File: config.mk
export PLATFORM = asap7
export DESIGN_NAME = subcarrier_nco
export DESIGN_NICKNAME = d
export VERILOG_FILES = /design/src/rtl/subcarrier_nco.sv
export SDC_FILE = /design/constraint.sdc
export NUM_CORES = 1
export LEC_CHECK = 0
export BUFFER_PORTS_ARGS = -buffer_cell BUFx4_ASAP7_75t_R
export CORE_MARGIN = 3
export CORE_UTILIZATION = 63
export CORNER = WC
export DETAILED_ROUTE_END_ITERATION = 8
export GPL_ROUTABILITY_DRIVEN = 0
export MAX_ROUTING_LAYER = M5
export PLACE_DENSITY = 0.85
export SLEW_MARGIN = 20
export SYNTH_ARGS = -nofsm -noshare
export SYNTH_HDL_FRONTEND = slang
export SYNTH_SLANG_ARGS = --single-unit
File: constraint.sdc
# times in ps, capacitances in fF
create_clock -name clk -period 1480 [get_ports clk]
set_clock_uncertainty 15 [all_clocks]
set_input_delay 74 -clock clk [delete_from_list [all_inputs] [get_ports clk]]
set_output_delay 74 -clock clk [all_outputs]
set_load 0.5 [all_outputs]
File: src/rtl/subcarrier_nco.sv
// Subcarrier phase NCO: 32-bit phase accumulator feeding the CORDIC rotator's
// target_angle, with line-synchronous double-buffered tuning/offset registers,
// per-line phase capture and a valid strobe aligned to the rotator outputs.
module subcarrier_nco #(
  parameter int unsigned           ACC_WIDTH      = 32,
  parameter logic [ACC_WIDTH-1:0]  FTW_DEFAULT    = ACC_WIDTH'(32'h40000000),
  parameter int unsigned           CORDIC_LATENCY = 10,
  parameter bit                    RESYNC_ON_LINE = 1'b1
) (
  input  logic                 clk,
  input  logic                 rst,
  input  logic                 enable,
  input  logic                 line_start,
  input  logic [ACC_WIDTH-1:0] ftw_in,
  input  logic                 ftw_load,
  input  logic [19:0]          offset_in,
  input  logic                 offset_load,
  output logic [19:0]          target_angle,
  output logic                 angle_valid,
  output logic                 sincos_valid,
  output logic [19:0]          line_phase,
  output logic                 update_pending
);

  localparam int unsigned PW = 20;

  typedef enum logic [1:0] {
    IDLE  = 2'd0,
    ARMED = 2'd1,
    RUN   = 2'd2
  } state_t;

  state_t                   state_q, state_d;
  logic [ACC_WIDTH-1:0]     acc_q, acc_d;
  logic [ACC_WIDTH-1:0]     ftw_shadow_q, ftw_shadow_d;
  logic [ACC_WIDTH-1:0]     ftw_active_q, ftw_active_d;
  logic [PW-1:0]            offset_shadow_q, offset_shadow_d;
  logic [PW-1:0]            offset_active_q, offset_active_d;
  logic [PW-1:0]            target_angle_q, target_angle_d;
  logic                     angle_valid_q, angle_valid_d;
  logic [PW-1:0]            line_phase_q, line_phase_d;
  logic                     update_pending_q, update_pending_d;
  logic [CORDIC_LATENCY-1:0] sincos_pipe_q, sincos_pipe_d;

  logic [ACC_WIDTH-1:0]     ftw_new;
  logic [PW-1:0]            offset_new;
  logic [ACC_WIDTH-1:0]     acc_base;
  logic                     apply_line;

  // Next-state: FSM, accumulator, shadow/active registers and output words
  always_comb begin
    state_d          = state_q;
    acc_d            = acc_q;
    ftw_active_d     = ftw_active_q;
    offset_active_d  = offset_active_q;
    target_angle_d   = target_angle_q;
    angle_valid_d    = angle_valid_q;
    line_phase_d     = line_phase_q;
    update_pending_d = update_pending_q;
    apply_line       = 1'b0;
    acc_base         = acc_q;

    // A load in the same cycle as an applied line_start bypasses the shadow.
    ftw_new         = ftw_load    ? ftw_in    : ftw_shadow_q;
    offset_new      = offset_load ? offset_in : offset_shadow_q;
    ftw_shadow_d    = ftw_new;
    offset_shadow_d = offset_new;
    if (ftw_load || offset_load) begin
      update_pending_d = 1'b1;
    end

    if (!enable) begin
      state_d        = IDLE;
      acc_d          = '0;
      target_angle_d = '0;
      angle_valid_d  = 1'b0;
    end else begin
      case (state_q)
        IDLE: begin
          state_d        = ARMED;
          acc_d          = '0;
          target_angle_d = '0;
          angle_valid_d  = 1'b0;
        end
        ARMED: begin
          acc_d          = '0;
          target_angle_d = '0;
          angle_valid_d  = 1'b0;
          if (line_start) begin
            state_d    = RUN;
            apply_line = 1'b1;
            acc_base   = '0;
          end
        end
        RUN: begin
          angle_valid_d = 1'b1;
          if (line_start) begin
            apply_line   = 1'b1;
            line_phase_d = acc_q[ACC_WIDTH-1 -: PW];
            if (RESYNC_ON_LINE) begin
              acc_base = '0;
            end
          end else begin
            acc_d          = acc_q + ftw_active_q;
            target_angle_d = acc_q[ACC_WIDTH-1 -: PW] + offset_active_q;
          end
        end
        default: begin
          state_d = IDLE;
        end
      endcase
    end

    // Line boundary: new tuning takes effect from the (possibly zeroed) base phase.
    if (apply_line) begin
      ftw_active_d     = ftw_new;
      offset_active_d  = offset_new;
      update_pending_d = 1'b0;
      acc_d            = acc_base + ftw_new;
      target_angle_d   = acc_base[ACC_WIDTH-1 -: PW] + offset_new;
      angle_valid_d    = 1'b1;
    end
  end

  // Valid delay line matching the rotator pipeline depth
  always_comb begin
    sincos_pipe_d    = sincos_pipe_q;
    sincos_pipe_d[0] = angle_valid_q;
    for (int unsigned i = 1; i < CORDIC_LATENCY; i++) begin
      sincos_pipe_d[i] = sincos_pipe_q[i-1];
    end
  end

  // State and datapath registers with synchronous reset
  always_ff @(posedge clk) begin
    if (rst) begin
      state_q          <= IDLE;
      acc_q            <= '0;
      ftw_shadow_q     <= FTW_DEFAULT;
      ftw_active_q     <= FTW_DEFAULT;
      offset_shadow_q  <= '0;
      offset_active_q  <= '0;
      target_angle_q   <= '0;
      angle_valid_q    <= 1'b0;
      line_phase_q     <= '0;
      update_pending_q <= 1'b0;
      sincos_pipe_q    <= '0;
    end else begin
      state_q          <= state_d;
      acc_q            <= acc_d;
      ftw_shadow_q     <= ftw_shadow_d;
      ftw_active_q     <= ftw_active_d;
      offset_shadow_q  <= offset_shadow_d;
      offset_active_q  <= offset_active_d;
      target_angle_q   <= target_angle_d;
      angle_valid_q    <= angle_valid_d;
      line_phase_q     <= line_phase_d;
      update_pending_q <= update_pending_d;
      sincos_pipe_q    <= sincos_pipe_d;
    end
  end

  assign target_angle   = target_angle_q;
  assign angle_valid    = angle_valid_q;
  assign sincos_valid   = sincos_pipe_q[CORDIC_LATENCY-1];
  assign line_phase     = line_phase_q;
  assign update_pending = update_pending_q;

endmodule

File: asap7_excerpts/config.mk
# From asap7/config.mk (excerpt)
# The design's config.mk overrides what is set with ?=.
export DONT_USE_CELLS          = *x1p*_ASAP7* *xp*_ASAP7*
export DONT_USE_CELLS          += SDF* ICG*
export MIN_ROUTING_LAYER       ?= M2
export MIN_CLK_ROUTING_LAYER   ?= M4
export MAX_ROUTING_LAYER       ?= M7
File: asap7_excerpts/tech.lef
# From asap7/lef/asap7_tech_1x_201209.lef (excerpt)
LAYER M2
  TYPE ROUTING ;
  DIRECTION HORIZONTAL ;
  WIDTH 0.018 ;
  PITCH 0.045 0.036 ;
END M2
LAYER M3
  TYPE ROUTING ;
  DIRECTION VERTICAL ;
  PITCH 0.036 ;
  WIDTH 0.018 ;
END M3
LAYER M4
  TYPE ROUTING ;
  DIRECTION HORIZONTAL ;
  PITCH 0.048 ;
  WIDTH 0.024 ;
END M4
LAYER M5
  TYPE ROUTING ;
  DIRECTION VERTICAL ;
  PITCH 0.048 ;
  WIDTH 0.024 ;
END M5
LAYER M6
  TYPE ROUTING ;
  DIRECTION HORIZONTAL ;
  PITCH 0.064 ;
  WIDTH 0.032 ;
END M6
LAYER M7
  TYPE ROUTING ;
  DIRECTION VERTICAL ;
  PITCH 0.064 ;
  WIDTH 0.032 ;
  TYPE ROUTING ;
  DIRECTION VERTICAL ;
END M7
# From asap7/lef/asap7sc7p5t_28_R_1x_220121a.lef (excerpt)
SITE asap7sc7p5t
  CLASS CORE ;
  SIZE 0.054 BY 0.270 ;
END asap7sc7p5t
File: asap7_excerpts/setRC.tcl
# From asap7/setRC.tcl (excerpt)
# Resistance in kohm and capacitance in fF, per um of wire. Final timing uses extracted values instead.
set_layer_rc -layer M2 -resistance 4.62311E-02 -capacitance 1.84542E-01
set_layer_rc -layer M3 -resistance 3.63251E-02 -capacitance 1.53955E-01
set_layer_rc -layer M4 -resistance 2.03083E-02 -capacitance 1.89434E-01
set_layer_rc -layer M5 -resistance 1.93005E-02 -capacitance 1.71593E-01
set_layer_rc -layer M6 -resistance 1.18619E-02 -capacitance 1.76146E-01
set_layer_rc -layer M7 -resistance 1.25311E-02 -capacitance 1.47030E-01
set_wire_rc -signal -resistance 3.23151E-02 -capacitance 1.73323E-01
set_wire_rc -clock -resistance 5.13971E-02 -capacitance 1.44549E-01
File: asap7_excerpts/cells.lib
/* Excerpt of the cell library that the flow read, with its values unchanged. Cells: for some kinds
   of gate, the type with the most instances after synthesis (run 1). Some cells of the worst setup
   path after synthesis (run 1) are included. Some of that path's arcs have their delay table, in
   full. Where several tables fit an arc's edges, the slowest sets its delay; tables that set no
   delay on this path are left out. The other tables are samples, cut to their first index points.
   All files have the units and conditions of the first. Everything else is left out. */
/* asap7/lib/NLDM/asap7sc7p5t_INVBUF_RVT_SS_nldm_220122.lib.gz */
library (asap7sc7p5t_INVBUF_RVT_SS_nldm_211120) {
  delay_model : table_lookup;
  capacitive_load_unit (1,ff);
  leakage_power_unit : "1pW";
  time_unit : "1ps";
  voltage_unit : "1V";
  input_threshold_pct_fall : 50;
  input_threshold_pct_rise : 50;
  nom_temperature : 100;
  nom_voltage : 0.63;
  output_threshold_pct_fall : 50;
  output_threshold_pct_rise : 50;
  slew_lower_threshold_pct_fall : 10;
  slew_lower_threshold_pct_rise : 10;
  slew_upper_threshold_pct_fall : 90;
  slew_upper_threshold_pct_rise : 90;
  operating_conditions (PVT_0P63V_100C) {
    process : 1;
    temperature : 100;
    voltage : 0.63;
  }
  cell (BUFx2_ASAP7_75t_R) {
    area : 0.0729;
    leakage_power () {
      value : 1885.9;
    }
    pin (Y) {
      direction : output;
      function : "A";
    }
    pin (A) {
      direction : input;
      capacitance : 0.5065;
      rise_capacitance : 0.5065;
      fall_capacitance : 0.506375;
    }
  }
  cell (INVx1_ASAP7_75t_R) {
    area : 0.04374;
    leakage_power () {
      value : 707.158;
    }
    pin (Y) {
      direction : output;
      function : "!A";
    }
    pin (A) {
      direction : input;
      capacitance : 0.578766;
      rise_capacitance : 0.578766;
      fall_capacitance : 0.578112;
    }
  }
}
/* asap7/lib/NLDM/asap7sc7p5t_OA_RVT_SS_nldm_211120.lib.gz */
library (asap7sc7p5t_OA_RVT_SS_nldm_211120) {
  cell (OA21x2_ASAP7_75t_R) {
    area : 0.10206;
    leakage_power () {
      value : 2495.68;
    }
    pin (Y) {
      direction : output;
      function : "(A1 * B) + (A2 * B)";
    }
    pin (A1) {
      direction : input;
      capacitance : 0.513005;
      rise_capacitance : 0.508331;
      fall_capacitance : 0.513005;
    }
    pin (A2) {
      direction : input;
      capacitance : 0.542924;
      rise_capacitance : 0.542924;
      fall_capacitance : 0.542145;
    }
    pin (B) {
      direction : input;
      capacitance : 0.531608;
      rise_capacitance : 0.531608;
      fall_capacitance : 0.525547;
    }
  }
}
/* asap7/lib/NLDM/asap7sc7p5t_SEQ_RVT_SS_nldm_220123.lib */
library (asap7sc7p5t_SEQ_RVT_SS_nldm_220123) {
  power_lut_template (passive_power_template_7x1) {
    variable_1 : input_transition_time;
  }
  cell (DFFHQNx1_ASAP7_75t_R) {
    area : 0.2916;
    leakage_power () {
      value : 3148.24;
    }
    pin (QN) {
      direction : output;
      function : "IQN";
    }
    pin (CLK) {
      direction : input;
      capacitance : 0.446638;
      rise_capacitance : 0.446567;
      fall_capacitance : 0.446638;
      internal_power () {
        when : "(!D * !QN)";
        fall_power (passive_power_template_7x1) {
          index_1 ("5, 10");
          values ( \
            "0.451302, 0.449199" \
          );
        }
      }
    }
    pin (D) {
      direction : input;
      capacitance : 0.524726;
      rise_capacitance : 0.524726;
      fall_capacitance : 0.518657;
    }
    ff (IQN,IQNN) {
      clocked_on : "CLK";
      next_state : "!D";
    }
  }
}
/* asap7/lib/NLDM/asap7sc7p5t_SIMPLE_RVT_SS_nldm_211120.lib.gz */
library (asap7sc7p5t_SIMPLE_RVT_SS_nldm_211120) {
  lu_table_template (delay_template_7x7_x1) {
    variable_1 : input_net_transition;
    variable_2 : total_output_net_capacitance;
  }
  power_lut_template (power_template_7x7_x1) {
    variable_1 : input_transition_time;
    variable_2 : total_output_net_capacitance;
  }
  cell (FAx1_ASAP7_75t_R) {
    area : 0.20412;
    pin (CON) {
      direction : output;
      function : "(!A * !B) + (!A * !CI) + (!B * !CI)";
      timing () {
        related_pin : "CI";
        timing_sense : negative_unate;
        timing_type : combinational;
        when : "(A * !B)";
        cell_fall (delay_template_7x7_x1) {
          index_1 ("5, 10, 20, 40, 80, 160, 320");
          index_2 ("0.72, 1.44, 2.88, 5.76, 11.52, 23.04, 46.08");
          values ( \
            "19.9923, 26.496, 39.2845, 64.6904, 115.389, 216.713, 419.268", \
            "21.6189, 28.1491, 41.0496, 66.4891, 117.19, 218.527, 421.116", \
            "24.8813, 31.3667, 44.2687, 69.6948, 120.448, 221.717, 424.262", \
            "31.6799, 38.2585, 50.8605, 76.6521, 127.26, 228.32, 430.818", \
            "41.8858, 50.4605, 65.0699, 90.5809, 140.909, 242.211, 444.273", \
            "55.2905, 67.4817, 86.9333, 118.223, 169.359, 269.178, 472.387", \
            "73.302, 89.2543, 116.497, 158.788, 222.967, 325.665, 527.558" \
          );
        }
      }
    }
    pin (SN) {
      direction : output;
      function : "(A * B * !CI) + (A * !B * CI) + (!A * B * CI) + (!A * !B * !CI)";
    }
    pin (A) {
      direction : input;
      capacitance : 1.68142;
      rise_capacitance : 1.68142;
      fall_capacitance : 1.67812;
    }
    pin (B) {
      direction : input;
      capacitance : 1.83977;
      rise_capacitance : 1.83875;
      fall_capacitance : 1.83977;
    }
    pin (CI) {
      direction : input;
      capacitance : 1.3961;
      rise_capacitance : 1.3915;
      fall_capacitance : 1.3961;
    }
  }
  cell (NAND2x1_ASAP7_75t_R) {
    area : 0.08748;
    leakage_power () {
      value : 1019.9;
    }
    pin (Y) {
      direction : output;
      function : "(!A) + (!B)";
      internal_power () {
        related_pin : "B";
        rise_power (power_template_7x7_x1) {
          index_1 ("5, 10, 20");
          index_2 ("0.72, 1.44");
          values ( \
            "0.154834, 0.159677", \
            "0.148475, 0.154539", \
            "0.143537, 0.146808" \
          );
        }
      }
    }
    pin (A) {
      direction : input;
      capacitance : 0.924899;
      rise_capacitance : 0.924899;
      fall_capacitance : 0.89242;
    }
    pin (B) {
      direction : input;
      capacitance : 0.924444;
      rise_capacitance : 0.924352;
      fall_capacitance : 0.924444;
    }
  }
  cell (NOR2x1_ASAP7_75t_R) {
    area : 0.08748;
    pin (Y) {
      direction : output;
      function : "(!A * !B)";
      timing () {
        related_pin : "A";
        timing_sense : negative_unate;
        timing_type : combinational;
        cell_rise (delay_template_7x7_x1) {
          index_1 ("5, 10, 20, 40, 80, 160, 320");
          index_2 ("0.72, 1.44, 2.88, 5.76, 11.52, 23.04, 46.08");
          values ( \
            "13.9447, 18.5948, 27.7935, 46.1048, 82.6606, 155.765, 301.882", \
            "15.5768, 20.2614, 29.4979, 47.8339, 84.4189, 157.523, 303.64", \
            "18.4022, 23.1218, 32.4145, 50.7577, 87.365, 160.451, 306.575", \
            "22.2957, 27.9085, 37.6717, 56.067, 92.5607, 165.852, 312.005", \
            "26.8562, 33.9783, 45.6601, 66.0198, 102.768, 176.001, 321.897", \
            "31.4828, 40.9986, 56.349, 81.5461, 122.905, 196.282, 341.894", \
            "34.6355, 47.5962, 68.7047, 101.421, 152.659, 235.855, 382.04" \
          );
        }
      }
    }
    pin (A) {
      direction : input;
      capacitance : 0.940205;
      rise_capacitance : 0.913092;
      fall_capacitance : 0.940205;
    }
    pin (B) {
      direction : input;
      capacitance : 0.955654;
      rise_capacitance : 0.955654;
      fall_capacitance : 0.953931;
    }
  }
}
* Word level (Yosys, flattened, before mapping) *
Index checks and enable logic that the tools add are counted.

storage, ports and cells
  bits in registers = 190
  input bits = 58
  output and inout port bits = 43
  word-level logic and storage cells = 52

cells by class
  $add $sub $neg = 4
  eq/ne operators = 5
  muxes and demuxes = 21
  bitwise logic cells = 2
  reductions and logical operators = 9

operators with widths
  kind                count
  $mux 32             7
  $mux 20             4
  $add 32x32->32      2
  $pmux 32 s2         1
  $add 20x20->20      2
  $pmux 20 s2         1
  $reduce_or 2->1     4
  $pmux 2 s3          1
  $mux 1              5
  $ne 4x2->1 const B  1
  $ne 4x4->1 const B  1
  $reduce_and 2->1    2
  $reduce_and 3->1    1
  $eq 2x1->1 const B  1
  $eq 2x2->1 const B  1
  $logic_not 2->1     1
  $mux 2              1
  $ne 2x2->1 const B  1
  $not 1->1           2
  $pmux 1 s2          1
  $logic_or 1x1->1    1

* Depth between registers and ports, before layout *
Gate-level depths: netlist (run 1).

  word-level depth = 6
  gate-level depth with buffers = 13

* Worst setup path after synthesis (run 1) *
OpenSTA, ideal clock, no wires.

  path kind = flip-flop to flip-flop
  from = register acc_q[12]
  to = register target_angle_q[18] (netlist: target_angle[18])
  setup time = 29.8 ps
  data arrival time = 625.3 ps
  data required time = 1435.2 ps
  setup slack = 809.9 ps
  cell stages (with the launch flop) = 14
  path buffers = 1
  path through = DFFHQNx1 > BUFx2 > NOR2x1 > FAx1 > MAJx2 > MAJx2 > OA21x2 > OA21x2 > OA211x2 > OA21x2 > OA31x2 > XNOR2x2 > OA211x2 > AOI211x1

on the way
  cells in the longest elaborated chain, start to end = 5

RTL lines
  what                                       line         text
  start: declaration                         34           logic [ACC_WIDTH-1:0] acc_q, acc_d;
  start signal: assignment                   138          acc_q <= '0;
  start signal: assignment                   150          acc_q <= acc_d;
  $add 20x20->20 or $mux 32 (tied branches)  105, 89, 97
  $mux 20 or $mux 32 (tied branches)         n/a
  $pmux 20 s2 or $mux 32 (tied branches)     78, 72
  $mux 20 or $add 20x20->20 (tied branches)  72, 120
  $mux 20 *                                  115          if (apply_line) begin
  end signal: assignment                     155          target_angle_q <= target_angle_d;
  end: declaration                           39           logic [PW-1:0] target_angle_q, target_angle_d;

Mark *: on every way between the ends. The rest lies on a longest branch, timed or not. The select of a mux whose other input is x is not followed.
A chain may end at the register's enable or synchronous reset.

* Worst setup path in the final report (run 1) *
  from = register state_q[0]
  to = register acc_q[31]

on the way
  cells in the longest elaborated chain, start to end = 6

RTL lines
  what                                          line  text
  start: declaration                            33    state_t state_q, state_d;
  start signal: assignment                      149   state_q <= state_d;
  $eq 2x2->1 or $eq 2x1->1 (tied branches)      78    case (state_q)
  $reduce_or 2->1 (no line)                     n/a
  $mux 32 or $mux 1 (tied branches)             n/a
  $mux 32 or $mux 1 (tied branches)             72    if (!enable) begin
  $add 32x32->32, or another cell as far along  119   acc_d = acc_base + ftw_new;
  $mux 32 or $reduce_and 2->1 (tied branches)   n/a

Several ways; a longest one is shown, not always the timed one.

* Cells and area after synthesis (run 1), for the excerpt's cell types *
instances and area
  cell type         count  total area (um^2)
  DFFHQNx1          190    55.404
  BUFx2             156    11.372
  NAND2x1           147    12.860
  OA21x2            110    11.227
  INVx1             107    4.680
  NOR2x1            89     7.786
  FAx1              2      0.408
  other types (36)  651    79.024
  all cells         1452   182.760

* Worst setup path after synthesis (run 1), arc by arc *
OpenSTA, ideal clock, no wires.

launch
  path kind = flip-flop to flip-flop
  clock arrival at the launching flip-flop = 0.0 ps

arc by arc
  cell type  arc        edge in and out  input slew (ps)  output load (fF)  cell delay (ps)  output arrival (ps)
  DFFHQNx1   CLK to QN  rise to fall     0.0              1.86              79.2             79.2
  BUFx2      A to Y     fall to fall     44.4             7.42              58.0             137.2
  NOR2x1     A to Y     fall to rise     43.9             1.39              28.1             165.3
  FAx1       CI to CON  rise to fall     37.2             1.65              39.2             204.5
  MAJx2      C to Y     fall to fall     52.4             0.88              51.5             256.0
  MAJx2      C to Y     fall to fall     17.2             1.36              44.5             300.4
  OA21x2     A1 to Y    fall to fall     19.3             1.36              39.4             339.9
  OA21x2     A1 to Y    fall to fall     17.5             1.81              40.7             380.6
  OA211x2    A1 to Y    fall to fall     19.7             1.42              52.1             432.6
  OA21x2     A1 to Y    fall to fall     24.4             2.32              44.2             476.8
  OA31x2     A3 to Y    fall to fall     22.2             0.90              38.7             515.4
  XNOR2x2    A to Y     fall to fall     17.9             0.48              40.3             555.8
  OA211x2    A2 to Y    fall to fall     14.1             0.82              48.4             604.1
  AOI211x1   B to Y     fall to rise     21.3             0.52              21.1             625.3

end of the path
  data arrival time = 625.3 ps
  data required time = 1435.2 ps
  setup slack = 809.9 ps

==> impl_metrics.env, run 1 <==
export IMPL_multi_input_area_um2=110
export IMPL_clk_pin_slew_ps=28
export IMPL_num_rows=62
export IMPL_area_growth_pct=5.54
export IMPL_syn_nets=1512
export IMPL_htreeDepth=4
export IMPL_synth_common_cells="190 x DFFHQNx1, 156 x BUFx2, 147 x NAND2x1"
export IMPL_die_x_um=23.0
export IMPL_yosysMostFrequentCell="DFFHQNx1"
export IMPL_layout_cells_non_filler=1572
export IMPL_grt_max_degree=68
export IMPL_p_switching_mw=0.0672
export IMPL_power_density_nw_per_um2=1400
export IMPL_first_pass_iters=4
export IMPL_drv_slew=0
export IMPL_dp_slack_ps=654
export IMPL_seq_area_frac_synth_pct=30.3
export IMPL_viasPerCell=7.75
export IMPL_post_cts_resized=0
export IMPL_grt_first_pass_wirelength_mm=5.65
export IMPL_period_needed_ps=843
export IMPL_critPathBufInv=1
export IMPL_vias=12200
export IMPL_clk_latency_ps=131
export IMPL_crit_slowest_cell="DFFHQNx1"
export IMPL_cts_tree="built"
export IMPL_grt_pass1_vias=11100
export IMPL_drtAntennaViolNets=0
export IMPL_wl_mm=3.60
export IMPL_cp_data_required_time_ps=1570
export IMPL_critical_path_top_delay_family="simple AND/OR/NAND/NOR gates"
export IMPL_crit_path_frequent_cell="OA21x2"
export IMPL_vdd_drop_max_mv=0.794
export IMPL_critical_path_max_stage_delay_ps=160
export IMPL_hold_path_class="in -> reg"
export IMPL_fin_hold_ws_ps=4.23
export IMPL_finalNetCount=1495
export IMPL_cp_end_kind="flip-flop"
export IMPL_die_y_um=23.0
export IMPL_clkPwrFrac_pct=40.0
export IMPL_dpl_cell_count=1519
export IMPL_syn_inst=1452
export IMPL_dieArea_um2=530
export IMPL_dpl_hpwl_mm=2.59
export IMPL_max_slew_margin_rel_pct=26.2
export IMPL_holdPathStages=4
export IMPL_drtIter0Drc=357
export IMPL_critical_path_class="reg -> reg"
export IMPL_root_buffer="BUFx4"
export IMPL_final_util_pct=68.0
export IMPL_clock_tree_buffer_depth=2
export IMPL_clock_sinks=190
export IMPL_start_util_pct=64.4
export IMPL_path_cells="XOR2x1 -> AND3x1 -> BUFx5 -> OR3x1 -> OA21x2 -> OA21x2 -> OA21x2 -> OR4x1 -> AOI21x1 -> OA31x2 -> OA211x2"
export IMPL_period_share_pct=57.0
export IMPL_netSwitchingFraction_pct=24.8
export IMPL_status="finished clean"
export IMPL_fill_cells=1418
export IMPL_synth_avg_cell_area_um2=0.126
export IMPL_m2_length_mm=1.30
export IMPL_wl_per_cell_um=2.29
export IMPL_synth_top_area_cell="DFFHQNx1"
export IMPL_arrival_ps=933
export IMPL_final_layout_size_suffix_gt1_share_pct=47.2
export IMPL_rrSetupSlack_ps=637
export IMPL_grt_remaining_overflow=0
export IMPL_antennaDiodeCount=0
export IMPL_tightest_slew_ps=236
export IMPL_crit_fanout=67
export IMPL_hold_viol_final=0
export IMPL_setup_violations=0
export IMPL_max_cap_viol_count=0
export IMPL_setup_ws_ps=637
export IMPL_grt_usage_pct=10.4
export IMPL_synth_warning_count=1
export IMPL_total_power_mw=0.271
export IMPL_drc=0
export IMPL_ios=101
export IMPL_combPwrFrac_pct=12.9
export IMPL_postCtsSetupRepairBufs=0
export IMPL_dr_wl_m4_um=281
export IMPL_power_leakage_nw=2640
export IMPL_m3WireLength_mm=1.86
export IMPL_postLayoutCellArea_um2=193
export IMPL_async_flop_share_pct=0
export IMPL_reg2reg_depth=11
export IMPL_cts_inserted_buffers=17
export IMPL_seqCellArea_um2=55.4
export IMPL_ys_seq_elements=190
export IMPL_place_area_um2=185
export IMPL_cts_hold_buf=13
export IMPL_core_um2=284
export IMPL_r2r_start="state_q[0]"
export IMPL_min_to="offset_shadow_q[10]"
export IMPL_cp_start_kind="flip-flop"
export IMPL_internal_power_mw=0.201
export IMPL_ys_flop_type="DFFHQNx1"
export IMPL_r2r_end="acc_q[31]"
export IMPL_synth_area_top_cells="DFFHQNx1 30%, NAND2x1 7.0%, BUFx2 6.2%"
export IMPL_port_buffers=100
export IMPL_syn_area_um2=183
export IMPL_finalSetupTns_ps=0
export IMPL_synthDominantCellAreaShare_pct=30.3
export IMPL_max_freq_mhz=1190
export IMPL_rsz0062_at_grt="false"
export IMPL_p_seq_share_pct=47.1
export IMPL_synth_cell_types=43
export IMPL_min_from="offset_in[10]"
-- cell families after synthesis --
group	share of synthesized area, %
flip-flops	30.3
AO/OA/AOI/OAI	23.9
XOR/XNOR	8.91
adder cells (fa/ha/maj)	5.68
buffers and inverters	9.69
AND/OR/NAND/NOR	21.5
-- worst min-delay path: cells and delay by family --
kind                   cells  cell delay (ps)
AND/OR/NAND/NOR            2               29
buffers and inverters      1               34
AO/OA/AOI/OAI              1               31
-- cell usage in the layout (no fill, tap or decap), drive strengths merged --
cell,synthesis,final
DFFHQN,190,190
BUF,169,156
NAND2,149,149
INV,107,114
OA21,110,110
NOR2,91,91
OA211,87,87
MAJ,76,76
XOR2,68,68
OR2,67,67
AO21,59,59
AND2,55,55
XNOR2,33,33
AOI211,31,31
AND3,27,27
OAI21,24,24
OR3,22,22
AO221,14,14
OR4,13,13
OA222,12,12
AOI21,10,10
AO32,7,7
NAND3,5,5
AND4,5,5
OA31,4,4
OA22,4,4
AO22,4,4
AO211,2,2
FA,2,2
CKINVDC,0,2
OR5,1,1
AND5,1,1
NOR3,1,1
AOI22,1,1
AOI221,1,1
-- sequential cells by signal, indices dropped and copies added, names as in the netlist --
signal           cells
acc_q               32
sincos_pipe_q       10
ftw_active_q        32
update_pending       1
offset_shadow_q     20
offset_active_q     20
target_angle        20
line_phase          20
state_q              2
angle_valid          1
ftw_shadow_q        32
-- area by class of cell --
| class | count | area share [%] |
|---|---|---|
| Clock buffer | 23 | 2.63 |
| Clock inverter | 9 | 0.741 |
| Inverter | 107 | 2.44 |
| Multi-Input combinational cell | 986 | 56.8 |
| Sequential cell | 190 | 28.7 |
| Tap cell | 124 | 1.87 |
| Timing Repair Buffer | 133 | 6.75 |
-- worst max-delay path by stage --
stage                     startpoint                to  slack [ps]  cells past startpoint
after CTS                 state_q[0]         acc_q[31]         648                     11
final                     state_q[0]         acc_q[31]         637                     11
after detailed placement  state_q[0]         acc_q[31]         654                     11
after global placement    state_q[0]         acc_q[31]         662                     11
after floorplan            acc_q[12]  target_angle[18]         810                     13
after global routing      state_q[0]         acc_q[31]         617                     11
-- power by group through the flow --
stage	Clock (mW)	Combinational (mW)	Sequential, mW
6_report	0.108	0.0350	0.127
5_1_grt	0.112	0.0365	0.128
3_5_place_dp	0	0.0339	0.132
3_3_place_gp	0	0.0336	0.132
2_1_floorplan	0	0.0302	0.131
4_1_cts	0.109	0.0345	0.127
-- metal layers --
metal	up-vias	GRT usage, %	share of wire, %
M7	-	-	0
M2	6603	17.3	36
M5	0	2.40	4.3
M4	119	1.76	7.8
M1	4800	-	-
M6	0	-	0
M3	657	17.1	52
No activity file was read; power rests on OpenSTA's default activity.
==> run 2: changes to the inputs <==
--- a/config.mk
+++ b/config.mk
@@ -7,12 +7,12 @@
 export LEC_CHECK = 0
 export BUFFER_PORTS_ARGS = -buffer_cell BUFx4_ASAP7_75t_R
 export CORE_MARGIN = 3
-export CORE_UTILIZATION = 63
+export CORE_UTILIZATION = 61
 export CORNER = WC
 export DETAILED_ROUTE_END_ITERATION = 8
 export GPL_ROUTABILITY_DRIVEN = 0
 export MAX_ROUTING_LAYER = M5
-export PLACE_DENSITY = 0.85
+export PLACE_DENSITY = 0.82
 export SLEW_MARGIN = 20
 export SYNTH_ARGS = -nofsm -noshare
 export SYNTH_HDL_FRONTEND = slang
==> constraint.sdc (replaced) <==
# times in ps, capacitances in fF
create_clock -name clk -period 880 [get_ports clk]
set_clock_uncertainty 15 [all_clocks]
set_input_delay 44 -clock clk [delete_from_list [all_inputs] [get_ports clk]]
set_output_delay 44 -clock clk [all_outputs]
set_load 0.5 [all_outputs]
==> run 2 against run 1 <==
Hold slack improved by 3.4 ps. Critical path type unchanged. Sequential power up 69%. Die area increased by 2.4%. Highest routed layer unchanged. Critical endpoint is now target_angle[18]. Combinational power is 80% higher. Non-clock buffer count rose by 73. Count of clock-buffer cells in the layout decreased by 3.
==> impl_metrics.env, run 2 (synthesized netlist as in run 1, its figures left out) <==
export IMPL_wl_per_cell_um=2.26
export IMPL_grt_max_degree=69
export IMPL_grt_remaining_overflow=0
export IMPL_m3WireLength_mm=2.04
export IMPL_dr_wl_m4_um=275
export IMPL_drv_slew=0
export IMPL_hold_viol_final=0
export IMPL_crit_slowest_cell="DFFHQNx1"
export IMPL_arrival_ps=798
export IMPL_cp_end_kind="flip-flop"
export IMPL_total_power_mw=0.456
export IMPL_period_share_pct=80.6
export IMPL_vias=12400
export IMPL_root_buffer="BUFx4"
export IMPL_area_growth_pct=9.51
export IMPL_dieArea_um2=543
export IMPL_cts_tree="built"
export IMPL_mostFrequentLayoutCell="DFFHQNx1"
export IMPL_critical_path_class="reg -> reg"
export IMPL_antennaDiodeCount=0
export IMPL_setup_violations=0
export IMPL_top_regs="acc_q (32), ftw_active_q (32), ftw_shadow_q (32)"
export IMPL_cp_start_kind="flip-flop"
export IMPL_start_util_pct=62.2
export IMPL_hold_path_class="in -> reg"
export IMPL_die_y_um=23.3
export IMPL_r2r_start="acc_q[13]"
export IMPL_finalSetupTns_ps=0
export IMPL_power_density_nw_per_um2=2280
export IMPL_wl_mm=3.73
export IMPL_max_cap_viol_count=0
export IMPL_clk_pin_slew_ps=31
export IMPL_clock_sinks=190
export IMPL_fill_cells=1447
export IMPL_final_cell_mix="190 x DFFHQNx1, 147 x NAND2x1, 110 x OA21x2"
export IMPL_grt_first_pass_wirelength_mm=5.79
export IMPL_period_needed_ps=709
export IMPL_finalNetCount=1568
export IMPL_vdd_drop_max_mv=1.30
export IMPL_clock_tree_buffer_depth=2
export IMPL_max_slew_margin_rel_pct=31.2
export IMPL_m2_length_mm=1.28
export IMPL_crit_fanout=9
export IMPL_dpl_hpwl_mm=2.65
export IMPL_postCtsSetupRepairBufs=0
export IMPL_cp_startpoint="acc_q[13]"
export IMPL_htreeDepth=4
export IMPL_drc=0
export IMPL_die_x_um=23.3
export IMPL_core_um2=294
export IMPL_path_cells="INVx1 -> FAx1 -> MAJx2 -> MAJx2 -> OA21x2 -> OA21x2 -> OA211x2 -> OA21x2 -> OA31x2 -> XNOR2x2 -> OA211x2 -> AOI211x1"
export IMPL_final_layout_size_suffix_gt1_share_pct=49.7
export IMPL_holdPathStages=5
export IMPL_reg2reg_depth=12
export IMPL_first_pass_iters=4
export IMPL_cp_data_required_time_ps=968
export IMPL_viasPerCell=7.52
export IMPL_status="finished clean"
export IMPL_num_rows=63
export IMPL_ios=101
export IMPL_grt_usage_pct=10.6
export IMPL_port_buffers=100
export IMPL_min_from="ftw_in[16]"
export IMPL_tightest_slew_ps=220
export IMPL_dpl_cell_count=1524
export IMPL_drtAntennaViolNets=0
export IMPL_clk_latency_ps=133
export IMPL_drtIter0Drc=255
export IMPL_max_freq_mhz=1410
export IMPL_rsz0062_at_grt="false"
export IMPL_cts_inserted_buffers=17
export IMPL_power_leakage_nw=2720
export IMPL_crit_path_frequent_cell="OA21x2"
export IMPL_grt_pass1_vias=11500
export IMPL_critical_path_max_stage_delay_ps=122
export IMPL_layout_cells_non_filler=1647
==> run 2: changes by cell type in the layout (fill, tap and decap cells not counted), sizes merged <==
| cell | delta |
|---|---|
| CKINVDC | +7 |
| BUF | +70 |
| INV | -4 |
==> run 2: worst paths after layout <==
kind | slack [ps] | endpoint
worst max-delay path | 171 | target_angle[18]
worst min register to register | 49 | sincos_pipe_q[9]
worst min-delay path | 8 | ftw_shadow_q[16]
worst max register to register | 171 | target_angle[18]
==> run 2: cell type report <==
| cell class | instances | area (um2) | share of cell area (%) |
|---|---|---|---|
| multi-input cells | 986 | 110 | 54.8 |
| flip-flops and latches | 190 | 55.4 | 27.7 |
| repair buffers | 206 | 19.0 | 9.48 |
| inverters | 107 | 4.71 | 2.35 |
| clock buffers | 20 | 4.36 | 2.18 |
| well taps | 126 | 3.67 | 1.84 |
| clock inverters | 12 | 3.38 | 1.69 |
==> run 2: critical path, delay by kind of cell, from the launching register on <==
family | cells | cell delay, ps
compound gates | 7 | 293
fa+ha+maj | 3 | 149
flops | 1 | 122
buf+inv | 1 | 59
xor+xnor | 1 | 41
==> run 2: per-layer routing <==
metal | vias up | part of all wire [%] | track usage, %
M5 | 0 | 3.3 | 2.17
M7 | - | 0 | -
M3 | 545 | 55 | 18.8
M6 | 0 | 0 | -
M1 | 4948 | - | -
M2 | 6783 | 34 | 16.2
M4 | 105 | 7.4 | 1.80
==> run 2: power breakdown <==
group	total, mW	switching (mW)	internal, mW
Combinational	0.0629	0.0292	0.0315
Clock	0.180	0.0881	0.0918
Sequential	0.214	0.00493	0.208
Total	0.456	0.122	0.331
==> run 2: timing repair <==
action | in CTS | in global routing
resized for setup | 0 | 0
endpoints found under the hold margin | 64 | 62
hold buffers | 84 | 3
==> run 2: per-stage QoR <==
| step | hold WS, ps | utilization, % | setup slack (ps) | area, um2 |
|---|---|---|---|---|
| finish | 7.65 | 68.1 | 171 | 200 |
| global route | 0.00379 | 68.1 | 155 | 200 |
| CTS | 2.04 | 67.6 | 168 | 199 |
| detailed placement | 57.6 | 62.9 | 178 | 185 |
| global placement | 57.3 | 62.9 | 185 | 185 |
| floorplan | 56.7 | - | 210 | 183 |
==> run 3: changes to the inputs <==
--- a/config.mk
+++ b/config.mk
@@ -7,12 +7,12 @@
 export LEC_CHECK = 0
 export BUFFER_PORTS_ARGS = -buffer_cell BUFx4_ASAP7_75t_R
 export CORE_MARGIN = 3
-export CORE_UTILIZATION = 61
+export CORE_UTILIZATION = 55
 export CORNER = WC
 export DETAILED_ROUTE_END_ITERATION = 8
 export GPL_ROUTABILITY_DRIVEN = 0
 export MAX_ROUTING_LAYER = M5
-export PLACE_DENSITY = 0.82
+export PLACE_DENSITY = 0.78
 export SLEW_MARGIN = 20
 export SYNTH_ARGS = -nofsm -noshare
 export SYNTH_HDL_FRONTEND = slang
==> constraint.sdc (replaced) <==
# times in ps, capacitances in fF
create_clock -name clk -period 630 [get_ports clk]
set_clock_uncertainty 15 [all_clocks]
set_input_delay 31.5 -clock clk [delete_from_list [all_inputs] [get_ports clk]]
set_output_delay 31.5 -clock clk [all_outputs]
set_load 0.5 [all_outputs]
==> run 3 against run 2 <==
The run now ends with setup timing unresolved. Register-to-register slack lost 170 ps. Utilization shrank 4.0 points. Count of clock-buffer cells in the layout rose by 3. Critical path depth unchanged. Power increased by 39%. Final area up 3.8%. Sequential power increased by 39%.
==> impl_metrics.env, run 3 (synthesized netlist as in run 1, its figures left out) <==
export IMPL_antennaDiodeCount=0
export IMPL_cts_tree="built"
export IMPL_power_leakage_nw=2930
export IMPL_wl_per_cell_um=2.27
export IMPL_drtIter0Drc=327
export IMPL_place_area_um2=191
export IMPL_clock_tree_buffer_depth=2
export IMPL_finalSetupTns_ps=-3.09
export IMPL_setup_violations=1
export IMPL_tightest_slew_ps=207
export IMPL_drtAntennaViolNets=0
export IMPL_period_needed_ps=633
export IMPL_grt_pass1_vias=11800
export IMPL_dieArea_um2=587
export IMPL_cp_start_kind="flip-flop"
export IMPL_final_layout_size_suffix_gt1_share_pct=53.4
export IMPL_holdPathStages=6
export IMPL_arrival_ps=716
export IMPL_cts_inserted_buffers=17
export IMPL_final_cell_mix="190 x DFFHQNx1, 182 x BUFx2, 146 x NAND2x1"
export IMPL_drc=0
export IMPL_vdd_drop_max_mv=1.99
export IMPL_die_x_um=24.2
export IMPL_rsz0062_at_grt="true"
export IMPL_r2r_end="target_angle[16]"
export IMPL_grt_max_degree=75
export IMPL_root_buffer="BUFx4"
export IMPL_crit_fanout=3
export IMPL_dpl_cell_count=1603
export IMPL_multi_input_area_um2=110
export IMPL_clk_pin_slew_ps=28
export IMPL_grt_usage_pct=10.6
export IMPL_mostFrequentLayoutCell="DFFHQNx1"
export IMPL_hold_path_class="in -> reg"
export IMPL_vias=13100
export IMPL_fill_cells=1607
export IMPL_grt_first_pass_wirelength_mm=6.21
export IMPL_rrSetupSlack_ps=-3
export IMPL_ios=101
export IMPL_die_y_um=24.2
export IMPL_finalNetCount=1675
export IMPL_max_freq_mhz=1580
export IMPL_first_pass_iters=4
export IMPL_layout_cells_non_filler=1759
export IMPL_power_density_nw_per_um2=3060
export IMPL_cp_startpoint="offset_active_q[0]"
export IMPL_seqCellArea_um2=55.4
export IMPL_num_rows=66
export IMPL_status="finished with violations"
export IMPL_dpl_hpwl_mm=2.92
export IMPL_grt_remaining_overflow=0
export IMPL_reg2reg_depth=12
export IMPL_violations="setup timing"
export IMPL_clock_sinks=190
export IMPL_max_cap_viol_count=0
export IMPL_critical_path_class="reg -> reg"
export IMPL_viasPerCell=7.45
export IMPL_port_buffers=100
export IMPL_core_um2=324
export IMPL_drv_slew=0
export IMPL_start_util_pct=56.4
export IMPL_clk_latency_ps=131
export IMPL_r2r_start="offset_active_q[0]"
export IMPL_top_regs="acc_q (32), ftw_active_q (32), ftw_shadow_q (32)"
export IMPL_period_share_pct=100
export IMPL_postLayoutCellArea_um2=208
export IMPL_htreeDepth=4
export IMPL_setup_ws_ps=-3.09
export IMPL_min_from="offset_in[12]"
export IMPL_hold_viol_final=0
export IMPL_cp_end_kind="flip-flop"
export IMPL_max_slew_margin_rel_pct=35.2
export IMPL_min_to="offset_shadow_q[12]"
export IMPL_cp_data_required_time_ps=713
export IMPL_area_growth_pct=13.7
export IMPL_wl_mm=4.00
[run 3: area by class of cell]
class | count | area share, %
flip-flops and latches | 190 | 26.7
inverters | 107 | 2.28
clock inverters | 8 | 0.379
clock buffers | 23 | 2.35
repair buffers | 313 | 13.5
well taps | 132 | 1.85
multi-input cells | 986 | 53.0
[run 3: stage by stage]
stage               power [mW]  util, %  hold slack [ps]  worst slack (ps)
floorplan                0.375        -             48.4             -16.1
global placement         0.390     59.0             57.1              4.40
detailed placement       0.390     59.0             57.4             -2.34
CTS                      0.633     63.2            0.205             -1.39
global route             0.649     64.1            0.372             -14.4
finish                   0.635     64.1             4.66             -3.09
[run 3: worst max path at each step]
| stage | endpoint | cells past startpoint |
|---|---|---|
| detailed placement | acc_q[31] | 11 |
| global route | target_angle[16] | 12 |
| finish | target_angle[16] | 12 |
| CTS | target_angle[18] | 12 |
| floorplan | target_angle[18] | 13 |
| global placement | acc_q[31] | 11 |
[run 3: what timing repair did]
action | CTS | global route
setup buffers | 2 | 7
hold buffers | 108 | 4
resized for setup | 2 | 12
pin swaps | 2 | 14
setup endpoints to repair | 3 | 8
hold endpoints to repair | 92 | 24
[run 3: worst max-delay path: stages, from the launching register on]
cell and delay (ps):
DFFHQNx1 96, NOR2x2 24, FAx1 36, MAJx2 52
MAJx2 47, OA21x2 40, OA21x2 39, OA211x2 53
OA21x2 46, OA21x2 39, XOR2x2 40, OA211x2 49
AOI211x1 24
[run 3: metal layers]
layer	up-vias	track usage (%)	wire [um]
M1	5158	-	-
M2	7075	17.8	1420
M3	773	17.0	2030
M4	100	2.63	438
M5	0	1.76	112
M6	0	-	0
M7	-	-	0
[run 3: power breakdown]
group / switching (mW) / leakage, nW / internal, mW
logic: 0.0445 / 2320 / 0.0490
clock network: 0.108 / 115 / 0.133
registers: 0.00581 / 495 / 0.291
total: 0.158 / 2930 / 0.473
